==> config.mk <==
export PLATFORM = asap7
export DESIGN_NAME = fetch_stage
export DESIGN_NICKNAME = d
export VERILOG_FILES = /design/src/rtl/lagarto0_pkg.sv /design/src/rtl/fetch_fifo.sv /design/src/rtl/fetch_stage.sv
export SDC_FILE = /design/constraint.sdc
export NUM_CORES = 1
export LEC_CHECK = 0
export BUFFER_PORTS_ARGS = -buffer_cell BUFx2_ASAP7_75t_R
export CAP_MARGIN = 20
export CORE_MARGIN = 1
export CORE_UTILIZATION = 35
export CORNER = BC
export DETAILED_ROUTE_END_ITERATION = 8
export REMOVE_ABC_BUFFERS = 1
export SLEW_MARGIN = 5
export SYNTH_ARGS = -nofsm -noshare
export SYNTH_HDL_FRONTEND = slang
export SYNTH_SLANG_ARGS = --single-unit
==> constraint.sdc <==
# times in ps, capacitances in fF
create_clock -name clk_i -period 396 [get_ports clk_i]
set_input_delay 19.8 -clock clk_i [delete_from_list [all_inputs] [get_ports clk_i]]
set_output_delay 19.8 -clock clk_i [all_outputs]
set_load 3 [all_outputs]
==> src/rtl/lagarto0_pkg.sv <==
// Shared fetch-stage types and constants for the lagarto0 front end.
package lagarto0_pkg;

  localparam int unsigned ADDR_SIZE = 32;
  localparam int unsigned ISA_SIZE  = 32;

  localparam logic [ISA_SIZE-1:0] NOP_INST = ISA_SIZE'(32'h0000_0013);

  typedef enum logic [1:0] {
    FETCH = 2'd0,
    WAIT  = 2'd1,
    DROP  = 2'd2
  } fetch_state_t;

  typedef struct packed {
    logic [ADDR_SIZE-1:0] pc;
    logic [ISA_SIZE-1:0]  inst;
  } fetch_entry_t;

endpackage

==> src/rtl/fetch_fifo.sv <==
// Small instruction buffer of fetch entries with synchronous flush and occupancy count.
module fetch_fifo
  import lagarto0_pkg::*;
#(
  parameter int unsigned DEPTH = 2
) (
  input  logic                     clk_i,
  input  logic                     rstn_i,
  input  logic                     flush_i,
  input  logic                     push_i,
  input  fetch_entry_t             entry_i,
  input  logic                     pop_i,
  output fetch_entry_t             head_o,
  output logic                     empty_o,
  output logic [$clog2(DEPTH):0]   count_o
);

  localparam int unsigned PTR_W = $clog2(DEPTH);

  fetch_entry_t     mem [DEPTH];
  logic [PTR_W-1:0] wptr_q, rptr_q;
  logic [PTR_W:0]   count_q;
  logic             do_push, do_pop;

  assign do_push = push_i && (count_q != (PTR_W+1)'(DEPTH));
  assign do_pop  = pop_i && (count_q != '0);

  always_ff @(posedge clk_i or negedge rstn_i) begin
    if (!rstn_i) begin
      wptr_q  <= '0;
      rptr_q  <= '0;
      count_q <= '0;
    end else if (flush_i) begin
      wptr_q  <= '0;
      rptr_q  <= '0;
      count_q <= '0;
    end else begin
      if (do_push) wptr_q <= wptr_q + PTR_W'(1);
      if (do_pop)  rptr_q <= rptr_q + PTR_W'(1);
      case ({do_push, do_pop})
        2'b10:   count_q <= count_q + (PTR_W+1)'(1);
        2'b01:   count_q <= count_q - (PTR_W+1)'(1);
        default: count_q <= count_q;
      endcase
    end
  end

  // Storage needs no reset: the head is only looked at when the buffer is non-empty.
  always_ff @(posedge clk_i) begin
    if (do_push && !flush_i) mem[wptr_q] <= entry_i;
  end

  assign head_o  = mem[rptr_q];
  assign empty_o = (count_q == '0);
  assign count_o = count_q;

endmodule

==> src/rtl/fetch_stage.sv <==
// Instruction fetch: one outstanding memory request, small buffer to decode, redirect flush.
// Optional misaligned-redirect detection is enabled with `define FETCH_MISALIGN_CHK_EN.
module fetch_stage
  import lagarto0_pkg::*;
#(
  parameter logic [ADDR_SIZE-1:0] RESET_PC  = 32'h0000_0000,
  parameter int unsigned          BUF_DEPTH = 2
) (
  input  logic                 clk_i,
  input  logic                 rstn_i,
  output logic                 imem_req_o,
  output logic [ADDR_SIZE-1:0] imem_addr_o,
  input  logic                 imem_gnt_i,
  input  logic                 imem_rvalid_i,
  input  logic [ISA_SIZE-1:0]  imem_rdata_i,
  input  logic                 redirect_i,
  input  logic [ADDR_SIZE-1:0] redirect_pc_i,
  input  logic                 inst_ready_i,
  output logic                 inst_valid_o,
  output logic [ISA_SIZE-1:0]  inst_o,
  output logic [ADDR_SIZE-1:0] pc_o
`ifdef FETCH_MISALIGN_CHK_EN
  ,
  output logic                 misalign_o
`endif
);

  localparam int unsigned CNT_W = $clog2(BUF_DEPTH) + 1;

  fetch_state_t         state_q, state_d;
  logic [ADDR_SIZE-1:0] pc_q, req_pc_q, empty_pc_q, redirect_pc;
  logic [CNT_W-1:0]     count;
  logic [CNT_W:0]       occ_next;
  logic                 empty, push, pop, grant, halt, still_out;
  fetch_entry_t         head, entry;

`ifdef FETCH_MISALIGN_CHK_EN
  logic misalign_q;

  assign redirect_pc = redirect_pc_i;
  assign halt        = misalign_q;
  assign misalign_o  = misalign_q;

  always_ff @(posedge clk_i or negedge rstn_i) begin
    if (!rstn_i)         misalign_q <= 1'b0;
    else if (redirect_i) misalign_q <= (redirect_pc_i[1:0] != 2'b00);
  end
`else
  assign redirect_pc = redirect_pc_i & ~ADDR_SIZE'(3);
  assign halt        = 1'b0;
`endif

  assign entry = '{pc: req_pc_q, inst: imem_rdata_i};

  // Request gating looks at occupancy after this cycle's push/pop so streaming is back-to-back.
  always_comb begin
    push       = 1'b0;
    pop        = 1'b0;
    occ_next   = '0;
    imem_req_o = 1'b0;
    grant      = 1'b0;
    still_out  = 1'b0;
    state_d    = FETCH;

    push = (state_q == WAIT) && imem_rvalid_i && !redirect_i;
    pop  = !empty && inst_ready_i && !redirect_i;
    if (!redirect_i)
      occ_next = (CNT_W+1)'(count) + (CNT_W+1)'(push) - (CNT_W+1)'(pop);

    imem_req_o = rstn_i && !halt && (occ_next < (CNT_W+1)'(BUF_DEPTH)) &&
                 ((state_q == FETCH) || ((state_q == WAIT) && imem_rvalid_i));
    grant      = imem_req_o && imem_gnt_i;
    still_out  = (state_q != FETCH) && !imem_rvalid_i;

    if (grant)
      state_d = redirect_i ? DROP : WAIT;
    else if (still_out)
      state_d = (redirect_i || (state_q == DROP)) ? DROP : WAIT;
  end

  always_ff @(posedge clk_i or negedge rstn_i) begin
    if (!rstn_i) begin
      state_q    <= FETCH;
      pc_q       <= RESET_PC;
      req_pc_q   <= RESET_PC;
      empty_pc_q <= RESET_PC;
    end else begin
      state_q <= state_d;
      if (redirect_i)  pc_q <= redirect_pc;
      else if (grant)  pc_q <= pc_q + ADDR_SIZE'(4);
      if (grant)       req_pc_q <= pc_q;
      if (pop)         empty_pc_q <= head.pc + ADDR_SIZE'(4);
    end
  end

  fetch_fifo #(.DEPTH(BUF_DEPTH)) u_fifo (
    .clk_i   (clk_i),
    .rstn_i  (rstn_i),
    .flush_i (redirect_i),
    .push_i  (push),
    .entry_i (entry),
    .pop_i   (pop),
    .head_o  (head),
    .empty_o (empty),
    .count_o (count)
  );

  assign imem_addr_o  = pc_q;
  assign inst_valid_o = !empty;
  assign inst_o       = empty ? NOP_INST : head.inst;
  assign pc_o         = empty ? empty_pc_q : head.pc;

endmodule

After elaboration in Yosys (flattened, before gate mapping). Memory sizes are Yosys's and may differ from the RTL's. Cells that the tools add are included. Widths: inputs -> output; s select.

RAM bits: 128. Input port bits: 70. Memories kept: 1. Output and inout bits: 98. Logic and storage cells: 63. Bits in registers: 102.

Memory list: u_fifo.mem (words 2, width 64, read ports 1, clocked after memory_dff 0, write ports 1, line fetch_fifo.sv:20) `fetch_entry_t mem [DEPTH];`.

Add/subtract/negate cells: 8. Equality and inequality tests: 5. $lt $le $gt $ge: 1. Reduce and logical (&&, ||, !) cells: 24. Multiplexer cells: 17.

Operators with widths (count): $mux 32 (4); $add 32x3->32 const B (2); $logic_and 1x1->1 (11); $mux 2 (5); $reduce_bool 2->1 (5); $mux 1 (6); $eq 2x1->1 const B (2); $eq 2x2->1 const B (2); $logic_not 2->1 (2); $pmux 2 s2 (1); $add 2x1->3 (1); $logic_not 1->1 (3); $lt 3x2->1 const B (1); $mux 3 (1); $reduce_bool 3->1 (1); $sub 3x1->3 (1); $add 1x1->1 const B (2); $add 2x1->2 const B (1); $logic_or 1x1->1 (2); $ne 2x2->1 const B (1); $sub 2x1->2 const B (1).

Logic depth before layout (Yosys ltp). Gate-level depths: netlist (run 1).

Depth in word-level cells: 12. Gate-level depth with buffers: 10. Depth with buffers taken out: 6.

By module. Synthesis (run 1) repeated with hierarchy kept, for this count alone.

Cells, all modules: 1383. Area, all modules: 180.019 um^2.

Modules (own cells, without submodules): fetch_stage (seq. area each 35.634 um^2, area an instance 93.691 um^2, cells each 721, times used 1); fetch_fifo (seq. area each 38.841 um^2, area an instance 86.328 um^2, cells each 662, times used 1).

Worst setup path after synthesis (run 1). No wires, ideal clock.

Path type: register -> register. From: register u_fifo.rptr_q. To: register empty_pc_q[28]. Required time: 390.1 ps. Cell stages (with the launch flop): 9. Clock period less this slack: 268.2 ps. Path slack: 127.8 ps. Library setup time: 5.9 ps. Data arrival time: 262.3 ps. Buffers on the path: 2. Cell sequence: DFFASRHQNx1 > BUFx6f > AND2x2 > AO21x1 > OR5x1 > OR4x1 > BUFx6f > OR4x1 > OA211x2.

Word-level cells in the longest chain between the ends: 2.

Ends and longest elaborated chain: from (decl) (line fetch_fifo.sv:21) `logic [PTR_W-1:0] wptr_q, rptr_q;`; from (signal assigned) (line fetch_fifo.sv:39) `if (do_pop) rptr_q <= rptr_q + PTR_W'(1);`; $mem_v2 2x64; $add 32x3->32 (line fetch_stage.sv:92) `if (pop) empty_pc_q <= head.pc + ADDR_SIZE'(4);`; to (signal assigned) (line fetch_stage.sv:92); to (decl) (line fetch_stage.sv:31) `logic [ADDR_SIZE-1:0] pc_q, req_pc_q, empty_pc_q, redirect_pc;`.

Every way passes these cells. A chain may end at the register's enable or synchronous reset.

Worst setup path after layout (run 1).
From: register u_fifo.rptr_q. To: register empty_pc_q[26].

Same word-level chain as after synthesis.

==> impl_metrics.json, run 1 <==
{
  "clock_tree.buffer_depth": 3,
  "synth_most_common_cell": "AO21x1_ASAP7_75t_R",
  "hpwl_um": 2387,
  "ys_async_sr_fraction_pct": 43.64,
  "io_buffers": 161,
  "maximum_number_of_pins_on_one_net_before_global_route_repair": 89,
  "cp_cell_sequence": "BUFx6f, OR4x1, OA31x2, OR5x1, OR4x1, OR5x1, OA211x2",
  "timing_worst_setup_path_type": "reg2reg",
  "synth_sequential_area_ratio_pct": 44.20,
  "relSlewSlack_pct": 59.24,
  "dr.pass1.iters": 3,
  "placedInstanceArea_sq_um": 180.4,
  "yosysTopAreaCellShare_pct": 22.17,
  "cpMaxStageDelayCell": "OR4x1_ASAP7_75t_R",
  "grt_first_pass_wirelength_um": 5557,
  "final.setup_skew_ps": 5.631,
  "grt_remaining_overflow": 0,
  "yosys-top-cells-area": "DFFASRHQNx1_ASAP7_75t_R (22%), DFFHQNx1_ASAP7_75t_R (22%), AO21x1_ASAP7_75t_R (7.4%), AND2x2_ASAP7_75t_R (6.6%), AOI21x1_ASAP7_75t_R (5.1%)",
  "grtUsagem2_pct": 17.61,
  "crit_path_end_kind": "flip-flop",
  "cts-root-buf": "BUFx8_ASAP7_75t_R",
  "ys_warn_count": 1,
  "cts_num_sinks": 220,
  "cts.clk_slew.worst_paths_ps": 14,
  "postSynthRegisterBits": 220,
  "yosys.cell_types.count": 32,
  "fin_crit_ps": 334.1,
  "layout-drive-gt1-share_pct": 43.44,
  "initial_core_utilization_pct": 35.62,
  "core_area_sq_um": 460.7,
  "vias": 11691,
  "postLayoutSetupSlackWorst_ps": 61.88,
  "tritoncts_clock_tree": "built",
  "yosys.area.top_type": "DFFASRHQNx1_ASAP7_75t_R",
  "path_delay_family": "simple AND/OR/NAND/NOR gates",
  "power.density_cell_area_nw_per_um2": 15490,
  "synthTopCellsByCount": "AO21x1_ASAP7_75t_R (138), DFFHQNx1_ASAP7_75t_R (124), AND2x2_ASAP7_75t_R (123)",
  "synthToLayoutAreaGrowth_pct": 22.18,
  "critPathRequiredTime_ps": 454,
  "power.leakage_nw": 121.3,
  "crit_start_category": "flip-flop",
  "post-place-ws_ps": 65.20,
  "fp.dieW_um": 23.65,
  "worstPathBufferInverterCount": 1,
  "dr.first_iter.drc_count": 183,
  "rows": 79,
  "use_m3_pct": 15.45,
  "timing.final.crit_share_pct": 84.37,
  "max_cap_violations": 0,
  "synth_area_per_cell_sq_um": 0.1363,
  "fill_cells": 2267,
  "worst-endpoint-arrival_ps": 392,
  "crit_fanout": 64,
  "cts_post_setup_buffers_inserted": 0,
  "drt-wirelength-per-cell_um": 1.964,
  "design.final.nets": 1685,
  "ctsHtreeMaxLevel": 1,
  "ioPinCount": 168,
  "grt_pass1_vias": 11097,
  "achievable-frequency_mhz": 2993,
  "detail_route.vias_per_cell": 6.564,
  "final_design_area_no_fill_sq_um": 200.5,
  "worst_slew_pin_slew_ps": 130.4,
  "run_status": "completed",
  "design.die.area_sq_um": 559.5,
  "report.final.setup_viol": 0,
  "drt.antenna.violating_nets": 0,
  "globalRouteTotalUtil_pct": 7.483,
  "antenna_cells_inserted": 0,
  "max-vdd-ir-drop_mv": 6.681,
  "groute.layer.m4.usage_pct": 1.638,
  "report.final.hold_viol_count": 0,
  "totalWireLength_um": 3498,
  "unrepaired_setup_endpoints_after_global_routing": "no",
  "hold_path.class": "in2reg",
  "mapped_area_sq_um": 164.1,
  "final_slew_violations": 0,
  "grt_busiest_layer": "M2",
  "synthFlopType": "DFFHQNx1_ASAP7_75t_R",
  "worst_skew_pair.late_latency_ps": 63,
  "gp_congestion": 0.5538,
  "synth_cells": 1204,
  "fp.dieH_um": 23.65,
  "critical_path.max_stage_delay_ps": 64,
  "drc": 0,
  "cts_buffers": 14
}
-- tightest hold or removal path: cells and delay by family --
kind / cells / cell delay (ps)
AO/OA/AOI/OAI: 1 / 12
AND/OR/NAND/NOR: 1 / 12
buffers and inverters: 3 / 34
-- metal layers --
layer | part of all wire (%) | wire (um) | vias to the layer above
M1 | - | - | 4739
M2 | 41 | 1446 | 6389
M3 | 48 | 1686 | 463
M4 | 7.2 | 251 | 100
M5 | 3.2 | 113 | 0
M6 | 0 | 0 | 0
M7 | 0 | 0 | -
-- metrics by stage --
step	instances	hold WS [ps]	TNS, ps	total power [mW]	util [%]
final	1781	2.019	0	3.107	43.53
after global routing	1781	0.1867	0	3.215	43.53
after CTS	1780	0.0001180	0	3.128	43.51
after detailed placement	1554	23.76	0	2.393	39.16
after global placement	1554	23.88	0	2.384	39.16
after floorplan	1210	2.897	-6344	2.188	-
-- report_power, final --
part           internal [mW]  leakage, nW  switching (mW)  total (mW)
combinational          0.635         86.8           0.513        1.15
sequential              1.13         29.4           0.172        1.30
clock                  0.352         5.06           0.305       0.657
-- worst paths after layout --
check / slack (ps) / depth (start not counted) / from / endpoint
worst max-delay path: 62 / 7 / u_fifo.rptr_q / empty_pc_q[26]
worst max register to register: 62 / 7 / u_fifo.rptr_q / empty_pc_q[26]
min in group asynchronous: 6 / 5 / rstn_i / imem_addr_o[25]
worst min register to register: 35 / 1 / u_fifo.mem[0][54] / u_fifo.mem[0][54]
worst min-delay path: 2 / 5 / redirect_pc_i[4] / imem_addr_o[4]
max in group asynchronous: 334 / 5 / rstn_i / empty_pc_q[5]
-- kinds of logic after synthesis --
| group | Yosys count | share of synthesized area, % |
|---|---|---|
| AO/OA/AOI/OAI | 352 | 22.66 |
| XOR/XNOR | 37 | 3.616 |
| buffers and inverters | 169 | 6.245 |
| flip-flops | 220 | 44.20 |
| other | 2 | 0.05330 |
| AND/OR/NAND/NOR | 424 | 23.22 |
-- flip-flops by register name (all words and copies together), names as in the netlist --
| signal | flops |
|---|---|
| u_fifo.mem | 124 |
| imem_addr_o | 30 |
| u_fifo.rptr_q | 1 |
| req_pc_q | 30 |
| u_fifo.count_o | 2 |
| empty_pc_q | 30 |
| u_fifo.wptr_q | 1 |
| state_q | 2 |
-- cells in the final DEF, fill, tap and decap left out, types with 36 or more instances in the layout --
cell type                netlist  routed
DFFHQNx1_ASAP7_75t_R         124     124
BUFx2_ASAP7_75t_R             89     367
NOR2x1_ASAP7_75t_R            68      68
OA211x2_ASAP7_75t_R           40      40
AOI21x1_ASAP7_75t_R           72      72
OR3x1_ASAP7_75t_R             36      36
AO21x1_ASAP7_75t_R           138     138
OA21x2_ASAP7_75t_R            59      59
TIEHIx1_ASAP7_75t_R            1      96
AND2x2_ASAP7_75t_R           123     123
NAND2x1_ASAP7_75t_R           95      95
DFFASRHQNx1_ASAP7_75t_R       96      96
INVx1_ASAP7_75t_R             76      75
-- area by class of cell --
| class | instances | area (sq um) | area share [%] |
|---|---|---|---|
| tie cells | 100 | 4.374 | 2.181 |
| flip-flops and latches | 220 | 72.55 | 36.18 |
| inverters | 77 | 3.397 | 1.694 |
| multi-input cells | 813 | 81.24 | 40.51 |
| well taps | 158 | 4.607 | 2.298 |
| repair buffers | 389 | 29.07 | 14.50 |
| clock inverters | 3 | 0.2479 | 0.1236 |
| clock buffers | 21 | 5.045 | 2.516 |
-- timing repair --
| item | CTS | global route |
|---|---|---|
| resized for setup | 0 | 0 |
| hold buffers | 202 | 1 |
| setup endpoints to repair | 0 | 0 |
| hold endpoints to repair | 117 | 1 |
No activity file was read; power rests on OpenSTA's default activity.
==> run 2: changes to the inputs <==
ABC_AREA = 1   (was not set)
clock period = 280 ps   (was 396 ps; I/O delays follow)
==> run 2 against run 1 <==
Final cell count grew 15%; core utilization grew 0.46 points; non-clock buffer count grew 86; register-to-register slack lost 46 ps; sequential share of layout area shrank 3.5 points; via count grew 13%; die area grew 7.7%; worst hold slack gained 2.3 ps; design area grew 11%; combinational power grew 140%; synthesized cell count grew 14%; critical path type is now reg2out; largest cell class unchanged.
==> impl_metrics.json, run 2 <==
{
  "power.density_cell_area_nw_per_um2": 25440,
  "core_area_sq_um": 504.6,
  "worst-endpoint-arrival_ps": 253,
  "holdCritStartpoint": "imem_rdata_i[4]",
  "synth_area_per_cell_sq_um": 0.1294,
  "globalRouteTotalUtil_pct": 7.646,
  "yosys.area.top_type": "DFFASRHQNx1_ASAP7_75t_R",
  "r2r_start": "u_fifo.count_o[1]",
  "hpwl_um": 2686,
  "final.setup_skew_ps": 5.882,
  "worst_slew_pin_slew_ps": 209.0,
  "cts-root-buf": "BUFx8_ASAP7_75t_R",
  "cts_buffers": 14,
  "grt_first_pass_wirelength_um": 6162,
  "vias": 13173,
  "drc": 0,
  "initial_core_utilization_pct": 35.25,
  "report.final.setup_viol": 0,
  "achievable-frequency_mhz": 3749,
  "yosysTopAreaCellShare_pct": 20.46,
  "mapped_area_sq_um": 177.9,
  "fp.dieW_um": 24.54,
  "grt_pass1_vias": 12476,
  "rows": 83,
  "tritoncts_clock_tree": "built",
  "finish.cell_count_without_fillers": 2054,
  "crit_path_end_kind": "primary output",
  "crit_fanout": 14,
  "top_register": "u_fifo.mem",
  "run_status": "completed",
  "grt_remaining_overflow": 0,
  "drt-wirelength-per-cell_um": 1.888,
  "crit_start": "u_fifo.rptr_q",
  "detail_route.vias_per_cell": 6.413,
  "maximum_number_of_pins_on_one_net_before_global_route_repair": 96,
  "power.leakage_nw": 129.2,
  "synthToLayoutAreaGrowth_pct": 24.78,
  "max_cap_violations": 0,
  "cts.clk_slew.worst_paths_ps": 13,
  "timing.final.crit_share_pct": 95.26,
  "ys_warn_count": 1,
  "max-vdd-ir-drop_mv": 7.791,
  "dr.pass1.iters": 3,
  "drt.antenna.violating_nets": 0,
  "worst_skew_pair.late_latency_ps": 64,
  "fin_total_pwr_mw": 5.648,
  "synthTopCellsByCount": "NAND2x1_ASAP7_75t_R (207), AO21x1_ASAP7_75t_R (171), INVx1_ASAP7_75t_R (151)",
  "m3RoutedLength_um": 1916,
  "clock_tree.buffer_depth": 3,
  "totalWireLength_um": 3877,
  "timing_worst_setup_path_type": "reg2out",
  "report.final.hold_viol_count": 0,
  "gp_congestion": 0.5730,
  "synthFlopType": "DFFHQNx1_ASAP7_75t_R",
  "hold_path.class": "in2reg",
  "postSynthRegisterBits": 220,
  "synth_sequential_area_ratio_pct": 40.78,
  "ctsHtreeMaxLevel": 1,
  "relSlewSlack_pct": 34.69,
  "routed-wl-m4_um": 264,
  "synth_cells": 1375,
  "m2Wirelength_um": 1592,
  "ioPinCount": 168,
  "finalHoldWorstSlack_ps": 4.333,
  "io_buffers": 161,
  "critPathRequiredTime_ps": 266,
  "design.die.area_sq_um": 602.4,
  "placed_cells": 1787,
  "unrepaired_setup_endpoints_after_global_routing": "no",
  "crit_start_category": "flip-flop",
  "ys_async_sr_fraction_pct": 43.64,
  "max_ffs_per_register": 124,
  "antenna_cells_inserted": 0,
  "fp.dieH_um": 24.54,
  "final_common_cell": "BUFx2_ASAP7_75t_R",
  "yosys.cell_types.count": 39,
  "cts_num_sinks": 220,
  "design.final.nets": 1950,
  "synth_most_common_cell": "NAND2x1_ASAP7_75t_R",
  "fin_crit_ps": 266.7,
  "final_slew_violations": 0,
  "dr.first_iter.drc_count": 253,
  "layout_common_cells": "BUFx2_ASAP7_75t_R (405), NAND2x1_ASAP7_75t_R (206), AO21x1_ASAP7_75t_R (171), INVx1_ASAP7_75t_R (151), DFFHQNx1_ASAP7_75t_R (124)",
  "layout-drive-gt1-share_pct": 37.02,
  "yosys-top-cells-area": "DFFASRHQNx1_ASAP7_75t_R (20%), DFFHQNx1_ASAP7_75t_R (20%), NAND2x1_ASAP7_75t_R (10%), AO21x1_ASAP7_75t_R (8.4%), NOR2x1_ASAP7_75t_R (6.0%)"
}
## run 2: power by group
group	switching (mW)	internal, mW
Sequential	0.257	1.73
Combinational	1.47	1.26
Clock	0.437	0.500
Total	2.16	3.49
## run 2: metal layers
metal	global-route usage, %	part of all wire (%)
M7	0	0
M6	0	0
M5	1.618	2.7
M4	1.717	6.8
M3	16.29	49
M2	17.43	41
## run 2: final timing paths
kind / endpoint / slack, ps / cells past startpoint
min in group asynchronous: empty_pc_q[6] / 8 / 6
worst max register to register: imem_addr_o[4] / 16 / 12
worst max-delay path: pc_o[30] / 13 / 7
max in group asynchronous: req_pc_q[31] / 168 / 7
worst min register to register: empty_pc_q[5] / 40 / 1
worst min-delay path: u_fifo.mem[1][4] / 4 / 5
## run 2: kinds of logic after synthesis
| logic type | Yosys count | share of synthesized area, % |
|---|---|---|
| other cells | 2 | 0.04918 |
| xor+xnor | 25 | 2.287 |
| simple gates | 489 | 25.99 |
| buf+inv | 242 | 8.196 |
| flops | 220 | 40.78 |
| compound gates | 397 | 22.69 |
## run 2: cell type report
cell class                      count  area [sq um]
Sequential cell                   220         72.55
Timing Repair Buffer              475         37.12
Fill cell                        2580         282.7
Clock buffer                       22         5.088
Tie cell                          100         4.374
Multi-Input combinational cell    911         90.73
Tap cell                          166         4.841
Inverter                          158         7.071
Clock inverter                      2        0.1895
## run 2: critical path, stage by stage, from the launching register on
cell and delay (ps):
DFFASRHQNx1_ASAP7_75t_R 49, BUFx6f_ASAP7_75t_R 23, BUFx3_ASAP7_75t_R 26, NAND2x1_ASAP7_75t_R 13, OA21x2_ASAP7_75t_R 20, INVx1_ASAP7_75t_R 14, AO21x1_ASAP7_75t_R 18, BUFx2_ASAP7_75t_R 18
## run 2: timing repair
action | in CTS | in global routing
setup buffers | 0 | 2
gates resized for setup | 5 | 6
pin swaps | 6 | 8
gates cloned | 0 | 2
hold buffers | 237 | 2
endpoints found under the setup margin | 29 | 31
endpoints found under the hold margin | 175 | 2
## run 2: per-stage QoR
stage	setup slack [ps]	cell area (sq um)	setup TNS [ps]	util, %
final	13.28	222.0	0	43.99
after global routing	1.901	222.0	0	43.99
after CTS	1.933	221.1	0	43.81
after detailed placement	12.76	198.3	0	39.31
after global placement	16.45	198.3	0	39.31
after floorplan	-338.8	174.6	-55304	-
